--- config.mk ---
export PLATFORM = asap7
export DESIGN_NAME = seg_ref_adder
export DESIGN_NICKNAME = d
export VERILOG_FILES = /design/src/rtl/sksa_pkg.sv /design/src/rtl/sksa_fault_checker_seg_ref_adder.sv
export SDC_FILE = /design/constraint.sdc
export NUM_CORES = 1
export LEC_CHECK = 0
export ABC_AREA = 0
export BUFFER_PORTS_ARGS = -buffer_cell BUFx2_ASAP7_75t_R
export CELL_PAD_IN_SITES_DETAIL_PLACEMENT = 1
export CELL_PAD_IN_SITES_GLOBAL_PLACEMENT = 2
export CORE_AREA = 1 1 5.1 5.3
export CORNER = WC
export DETAILED_ROUTE_END_ITERATION = 12
export DIE_AREA = 0 0 6.1 6.3
export PLACE_DENSITY_LB_ADDON = 0.1
export SLEW_MARGIN = 20
export SYNTH_ARGS = -nofsm -noshare
export SYNTH_HDL_FRONTEND = slang
export SYNTH_SLANG_ARGS = --single-unit
--- constraint.sdc ---
# times in ps, capacitances in fF
create_clock -name vclk -period 300
set_input_delay 15 -clock vclk [all_inputs]
set_output_delay 15 -clock vclk [all_outputs]
set_load 10 [all_outputs]
--- src/rtl/sksa_pkg.sv ---
// Shared definitions for the segmented Kogge-Stone adder checker:
// segment geometry, FSM state encoding and the per-segment mask type.
package sksa_pkg;
    localparam int NUM_SEG = 4;
    localparam int SEG_W   = 4;
    localparam int DATA_W  = NUM_SEG * SEG_W;

    typedef enum logic [1:0] {
        IDLE  = 2'd0,
        CHECK = 2'd1,
        DONE  = 2'd2
    } state_t;

    typedef logic [NUM_SEG-1:0] seg_mask_t;
endpackage

--- src/rtl/sksa_fault_checker_seg_ref_adder.sv ---
// 4-bit reference ripple adder, time-shared across the segments of the
// operation under check.
module seg_ref_adder
    import sksa_pkg::*;
(
    input  logic [SEG_W-1:0] i_a,
    input  logic [SEG_W-1:0] i_b,
    input  logic             i_cin,
    output logic [SEG_W-1:0] o_sum,
    output logic             o_cout
);
    logic [SEG_W:0] w_full;

    assign w_full = {1'b0, i_a} + {1'b0, i_b} + {{SEG_W{1'b0}}, i_cin};
    assign o_sum  = w_full[SEG_W-1:0];
    assign o_cout = w_full[SEG_W];
endmodule

After elaboration in Yosys (flattened, before gate mapping)
Cells that the tools add are included.
{"block": "word_totals", "ff_bits": 0, "in_bits": 9, "out_inout_bits": 5}
{"block": "classes", "n_addsub": 2}
{"op": "adder 4 x 4 -> 5 bit", "count": 1}
{"op": "adder 5 x 1 -> 5 bit", "count": 1}

Longest topological paths before layout
Gate-level depths: netlist of run 1.
{"block": "logic_depth", "ltp_word": 2, "mapped_depth": 6, "mapped_depth_nobuf": 6}

Worst setup path before layout of run 1
OpenSTA, ideal clock, no wires.
{"block": "synth_timing", "path_kind": "input -> output", "start": "input port i_b[0]", "end": "output port o_cout", "t_required_ps": 285.0, "stages": 6, "setup_slack_ps": 22.1, "arrival_ps": 262.9, "path_buffers": 0, "cell_sequence": "FAx1 > INVx3 > FAx1 > INVx1 > MAJx2 > MAJx2"}
{"block": "synth_between", "elab_chain_cells": 2}
{"element": "start, declared", "line_no": "sksa_fault_checker_seg_ref_adder.sv:7", "text": "input logic [SEG_W-1:0] i_b,"}
{"element": "adder 4 x 4 -> 5 bit", "line_no": "sksa_fault_checker_seg_ref_adder.sv:14", "text": "assign w_full = {1'b0, i_a} + {1'b0, i_b} + {{SEG_W{1'b0}}, i_cin};"}
{"element": "adder 5 x 1 -> 5 bit", "line_no": "sksa_fault_checker_seg_ref_adder.sv:14"}
{"element": "end, declared", "line_no": "sksa_fault_checker_seg_ref_adder.sv:10", "text": "output logic o_cout"}
Every way passes these cells.

Worst setup path in the final report of run 1
{"block": "layout_timing", "start": "input port i_cin", "end": "output port o_cout"}
{"block": "layout_between", "elab_chain_cells": 1}
{"element": "start, declared", "line_no": "sksa_fault_checker_seg_ref_adder.sv:8", "text": "input logic i_cin,"}
{"element": "adder 5 x 1 -> 5 bit", "line_no": "sksa_fault_checker_seg_ref_adder.sv:14"}
Every way passes these cells.

==> impl_results.md, run 1 <==
* Status: finished with violations
* Violated checks: setup timing
* Hold WS at ~120 ps
* Endpoint class of the critical path: output pin
* RD Place Congestion at 0.458
* ANT cells at 0
* Residual DRC at 0
* Normalized max-slew margin at 74.5%
* Worst path required time at 285 ps
* Pleak at 42.9 nW
* Global-route wire length before repair at around 75 um
* Post-synth top area share at 29.3%
* Hold Crit Depth at 3
* Vias at 170
* Total track usage at 1.48%
* Synth Cell Area at 1.79 um^2
* Largest net degree at the start of global routing at 4
* Routed Antenna Nets at 0
* Initial Util at between 10% and 20%
* Slew Viols, Final at 0
* Largest area contributor in the netlist: MAJx2
* Drt pass-1 iters at 2
* Total of fill cells in the finished design at 99
* Die H at 6.30 um
* Die span in x at roughly 6.1 um
* HPWL after DPL at around 45 um
* FFs & Latches at 0
* Final WL at just over 40 um
* Row Count at 15
* Clock buffer cells at 0
* Critical-path cell list: BUFx12f, FAx1, INVx3, FAx1, INVx1, MAJx2, MAJx2, BUFx6f
* Setup-failing EPs final at 2
* Setup CP Type: in -> out
* Final net count at 42
* Arr. time, crit path at 287 ps
* Worst-Margin Slew at 81.7 ps
* Max Cap Viol at 0
* Die area at a little under 40 um^2
* Post-CTS Setup Bufs at 0
* Peak VDD IR at 1.62 mV
* Placed insts at between 50 and 60
* Yosys synthesis warning count at 1
* RSZ-0062 raised after global routing: true
* Number of global-route vias before repair at 224
* Post-synthesis average cell area at 0.128 um^2
* CP max FO at 2
* Slowest CP cell: FAx1
* Layout cell share with drive strength beyond 1 at 79.3%
* Seq/Total Area, Yosys at 0%
* Syn nets at 25
* Synth Instances at 14
* Core ar. at 16.4 um^2
* Reg area at 0 um^2
* Final hold violations at 0
* Remaining Overflow, GRT at 0
* PortBufs at 14
* Synthesis-to-finish area growth at 139%
* Count of boundary I/O pins at 14
* Crit share post-route at 101%
* Drt wl/cell at 0.695 um
* Setup ws final at -2.29 ps
* Unique masters post-synth at 7
* Worst path max stage delay at 46 ps
* Cell Pwr Density at 6020 mW/mm^2
* Via density at 2.88
* Initial DRC count at 1
* Fin cells at 59
* Hold Path Class: in -> out
* Most area-consuming cells after synthesis: MAJx2 (29%), FAx1 (23%), XNOR2x2 (18%)
* F_max at ~3300 MHz
* Worst Setup Start Kind: input port
* Pre-CTS WS at -46.3 ps
* Minimum clock period at 302 ps
## worst max-delay path: cells and delay by family
family	cells	cell delay, ps
adders and majority gates	4	171
buffers and inverters	4	99
## kinds of logic (layout without fill, tap and decap cells)
group                      after synthesis  in the layout  share of synthesized area, %
adders and majority gates                6              6                          52.0
xor gates and xnor gates                 4              4                          36.6
buffers and inverters                    4             19                          11.4
## per-stage QoR
stage               utilization, %  power (mW)  instance area (um^2)  TNS [ps]
detailed placement            22.9      0.0228                  3.76      -109
finish                        26.1      0.0258                  4.29     -2.64
global route                  26.1      0.0266                  4.29     -29.0
CTS                           26.1      0.0261                  4.29     -17.6
floorplan                        -      0.0167                  1.79         0
global placement              22.9      0.0226                  3.76      -107
## worst paths after layout
kind | startpoint | slack, ps | to
max | i_cin | -2 | o_cout
min | i_b[3] | 121 | o_cout
## layout make-up
class              instances  area, um^2  share of cell area (%)
repair buffers            15        1.62                    37.8
multi-input cells         10        1.59                    37.1
well taps                 30       0.875                    20.4
inverters                  4       0.204                    4.76
## layer usage
metal	part of all wire (%)	global-route usage, %	routed length [um]
M2	22	1.83	9
M3	41	3.01	17
M4	9.8	0.688	4
M5	24	1.74	10
M6	0	0	0
M7	0	0	0
## Yosys cell counts
cell type  n
XOR2x2     1
XNOR2x1    1
INVx3      1
MAJx2      4
XNOR2x2    2
FAx1       2
INVx1      3
## where the power goes
group | internal (mW) | leakage (nW) | total, mW | switching [mW]
Clock | 0 | 0 | 0 | 0
Sequential | 0 | 0 | 0 | 0
Combinational | 0.0109 | 42.9 | 0.0258 | 0.0148
Total | 0.0109 | 42.9 | 0.0258 | 0.0148
## timing repair
action	CTS	global route
gates resized for setup	18	0
hold endpoints to repair	0	0
pin swaps	6	1
cloned	0	0
endpoints found under the setup margin	3	3
hold buffers	0	0
## cell usage in the layout, fill, tap and decap left out, drive strengths merged
cell and n:
INV 4, XOR2 1, MAJ 4, XNOR2 3, FA 2, BUF 15
(Power assumes the default switching activity.)
==> run 2: changes to the inputs <==
Clock period 300 ps to 370 ps, I/O delays scaled along.
==> impl_results.md, run 2 (synthesized netlist as in run 1, its figures left out) <==
* Final hold violations at 0 (unchanged)
* Global-route wire length before repair at 74 um (-1.3%)
* Final net count at 41 (-2.4%)
* Post-route cell area at 3.69 um^2 (-14%)
* Commonest non-fill, non-tap cell in the layout: BUFx2
* Worst path max stage delay at 54 ps (+8 ps)
* Row Count at 15 (unchanged)
* Clock buffer cells at 0 (unchanged)
* Residual DRC at 0 (unchanged)
* Setup ws final at 19.5 ps (+21.8 ps)
* Post-layout util at 22.5% (-3.6 points)
* Worst-Margin Slew at 81.9 ps (+0.151 ps)
* Peak VDD IR at 0.598 mV (-63%)
* CTS Hold Buffers Added at 0 (unchanged)
* Core ar. at 16.4 um^2 (unchanged)
* Cell Pwr Density at 4900 mW/mm^2 (-19%)
* Top layer in use: M5
* Hold wc startpoint: i_a[3]
* Routed Antenna Nets at 0 (unchanged)
* Slew Viols, Final at 0 (unchanged)
* Most frequent cells in the layout: BUFx2 (14), MAJx2 (4), INVx1 (3)
* Arr. time, crit path at 332 ps (+45 ps)
* Remaining Overflow, GRT at 0 (unchanged)
* WHS Endpoint: o_cout
* Die H at 6.30 um (unchanged)
* CP delay by family, top: adder cells
* Worst path required time at 352 ps (+67 ps)
* Crit share post-route at between 90 and 100%
* Via density at 3.02 (+4.7%)
* Post-CTS sizing at 0 (-18)
* Hold WS at 146 ps (+25.4 ps)
* Routed wl M3 at 20 um (+18%)
* Vias at 175 (+2.9%)
* Die area at 38.4 um^2 (unchanged)
* Fin cells at 58 (-1.7%)
* Post-CTS Setup Bufs at 0 (unchanged)
* Drt wl/cell at 0.759 um (+9.2%)
* Hold Path Class: in -> out
* Setup CP Type: in -> out
* Number of global-route vias before repair at 207 (-7.6%)
* Drt pass-1 iters at 1 (-1)
* Slowest CP cell: BUFx2
* Total track usage at 1.46% (-0.019 points)
* FFs & Latches at 0 (unchanged)
* Layout cell share with drive strength beyond 1 at 78.6% (-0.74 points)
* Critical-path cell list: BUFx2, FAx1, INVx3, FAx1, INVx1, MAJx2, MAJx2, BUFx2
* Count of boundary I/O pins at 14 (unchanged)
* Setup-failing EPs final at 0 (-2)
* Pre-CTS WS at 15.2 ps (+61.5 ps)
* M2 Wirelength at 11 um (+22%)
* Worst Setup Start Kind: input port
* Endpoint class of the critical path: output pin
* Initial DRC count at 0 (-1)
* M4 routed WL at 3 um (-25%)
* Synthesis-to-finish area growth at 106%
* Final WL at 44 um (+7.3%)
* Normalized max-slew margin at 74.4% (about the same)
* Status: completed
* Total power at 0.0181 mW (-30%)
* Reg area at 0 um^2 (unchanged)
* CP max FO at 2 (unchanged)
* Fin Setup TNS at 0 ps (+2.64 ps)
* RD Place Congestion at 0.462 (+0.96%)
* Pleak at 28.7 nW (-33%)
* Max Cap Viol at 0 (unchanged)
* Hold Crit Depth at 3 (unchanged)
* Largest net degree at the start of global routing at 4 (unchanged)
* Die span in x at 6.10 um (unchanged)
* Cell Area, Placed at 3.69 um^2 (-1.9%)
* RSZ-0062 raised after global routing: false
* Minimum clock period at 350 ps
* Initial Util at 10.9% (unchanged)
* F_max at 2850 MHz
* ANT cells at 0 (unchanged)
* WP buf/inv at 4 (unchanged)
* Placed insts at 58 (-1.7%)
* PortBufs at 14 (unchanged)
## run 2: cell types whose count changed in the layout (fill, tap and decap cells not counted), sizes merged
cell  change
BUF       -1
## run 2: how the worst max path moves through the flow
stage,from,end,cells past startpoint
floorplan,i_b[0],o_cout,6
global placement,i_b[0],o_cout,8
detailed placement,i_b[0],o_cout,8
CTS,i_b[0],o_cout,8
global route,i_b[0],o_cout,8
finish,i_b[0],o_cout,8
## run 2: metal layers
layer	global-route usage, %	vias up
M1	-	65
M2	1.94	87
M5	1.41	0
M7	0	-
M6	0	0
M3	3.25	14
M4	0.459	9
## run 2: layout make-up
| type | instances | area [um^2] |
|---|---|---|
| multi-input cells | 10 | 1.59 |
| well taps | 30 | 0.875 |
| inverters | 4 | 0.204 |
| repair buffers | 14 | 1.02 |
| fillers | 104 | 12.7 |
## run 2: worst min-delay path, cell delays in order
cell	delay, ps
BUFx2	22
MAJx2	30
BUFx2	56
## run 2: report_power, final
| group | switching, mW | internal, mW |
|---|---|---|
| clock network | 0 | 0 |
| logic | 0.0118 | 0.00628 |
| registers | 0 | 0 |
==> run 3: changes to the inputs <==
Clock period 370 ps to 320 ps, I/O delays scaled along.
==> impl_results.md, run 3 (synthesized netlist as in run 1, its figures left out) <==
* Hold wc startpoint: i_b[3]
* Routed Antenna Nets at 0 (unchanged)
* Final net count at 42 (+2.4%)
* Initial DRC count at 0 (unchanged)
* Slew Viols, Final at 0 (unchanged)
* WHS Endpoint: o_cout
* CTS Hold Buffers Added at 0 (unchanged)
* Final hold violations at 0 (unchanged)
* Die area at 38.4 um^2 (unchanged)
* Worst path required time at 304 ps (-47 ps)
* F_max at 3250 MHz
* Fin Setup TNS at 0 ps (unchanged)
* Vias at 172 (-1.7%)
* Post-layout util at 25.1% (+2.6 points)
* PortBufs at 14 (unchanged)
* Layout cell share with drive strength beyond 1 at 79.3% (+0.74 points)
* RSZ-0062 raised after global routing: false
* RD Place Congestion at 0.457 (-1.0%)
* Initial Util at 10.9% (unchanged)
* Pre-CTS WS at -27.1 ps (-42.3 ps)
* ANT cells at 0 (unchanged)
* Status: completed
* Drt pass-1 iters at 1 (unchanged)
* Total track usage at 1.33% (-0.14 points)
* Cell Pwr Density at 5780 mW/mm^2 (+18%)
* Residual DRC at 0 (unchanged)
* Arr. time, crit path at 291 ps (-41 ps)
* Normalized max-slew margin at 74.5% (about the same)
* Global-route wire length before repair at 66 um (-11%)
* Hold Crit Depth at 3 (unchanged)
* Final WL at 40 um (-9.1%)
* Crit share post-route at 96.0%
* Clock buffer cells at 0 (unchanged)
* Core ar. at 16.4 um^2 (unchanged)
* Post-route cell area at 4.11 um^2 (+11%)
* Drt wl/cell at 0.678 um (-11%)
* Largest net degree at the start of global routing at 4 (unchanged)
* Minimum clock period at around 310 ps
* Cell Area, Placed at 3.76 um^2 (+2.0%)
* Die H at 6.30 um (unchanged)
* Via density at 2.92 (-3.4%)
* Hold Path Class: in -> out
* CP max FO at 2 (unchanged)
* Number of global-route vias before repair at 197 (-4.8%)
* Remaining Overflow, GRT at 0 (unchanged)
* Die span in x at 6.10 um (unchanged)
* Commonest non-fill, non-tap cell in the layout: BUFx2
* Pleak at 38.6 nW (+34%)
* Most frequent cells in the layout: BUFx2 (9), MAJx2 (4), BUFx6f (4)
* Setup-failing EPs final at 0 (unchanged)
* Synthesis-to-finish area growth at 129%
* Hold WS at 123 ps (-23.0 ps)
* Worst-Margin Slew at 81.7 ps (-0.200 ps)
* Worst Setup Start Kind: input port
* Peak VDD IR at 1.52 mV (+150%)
* Setup CP Type: in -> out
* Endpoint class of the critical path: output pin
* Row Count at 15 (unchanged)
* Count of boundary I/O pins at 14 (unchanged)
* Reg area at 0 um^2 (unchanged)
* Setup ws final at 12.6 ps (-6.86 ps)
* Max Cap Viol at 0 (unchanged)
* FFs & Latches at 0 (unchanged)
==> run 3: worst max path at each step <==
stage / from / endpoint / slack, ps / depth (start not counted)
final: i_a[0] / o_sum[3] / 13 / 8
after global routing: i_a[0] / o_cout / 2 / 8
after CTS: i_cin / o_cout / 0.3 / 8
after detailed placement: i_b[0] / o_cout / -27 / 8
after global placement: i_b[0] / o_cout / -28 / 8
after floorplan: i_b[0] / o_cout / 40 / 6
==> run 3: worst max-delay path: stages <==
cell     delay (ps)
BUFx4f           23
FAx1             44
INVx3            22
BUFx2            32
MAJx2            39
MAJx2            45
XNOR2x1          33
BUFx6f           36
==> run 3: timing repair <==
item / in CTS / in global routing
resized for setup: 8 / 7
endpoints found under the setup margin: 3 / 3
setup buffers: 0 / 0
pin swaps: 5 / 3
==> run 3: per-stage QoR <==
| stage | instances | power [mW] |
|---|---|---|
| after floorplan | 14 | 0.0157 |
| after global placement | 59 | 0.0212 |
| after global routing | 59 | 0.0245 |
| after detailed placement | 59 | 0.0213 |
| after CTS | 59 | 0.0232 |
| final | 59 | 0.0238 |
==> run 3: layout make-up <==
type               instances  area (um^2)
fillers                   97         12.3
inverters                  4        0.204
multi-input cells         10         1.59
well taps                 30        0.875
repair buffers            15         1.44
==> run 3: power by group <==
part	total [mW]	internal, mW	switching [mW]
registers	0	0	0
clock network	0	0	0
logic	0.0238	0.00980	0.0139
total	0.0238	0.00980	0.0139
==> run 3: metal layers <==
layer | track usage (%) | wire [um]
M2 | 2.14 | 11
M3 | 2.20 | 15
M4 | 0.344 | 2
M5 | 1.96 | 10
M6 | 0 | 0
M7 | 0 | 0
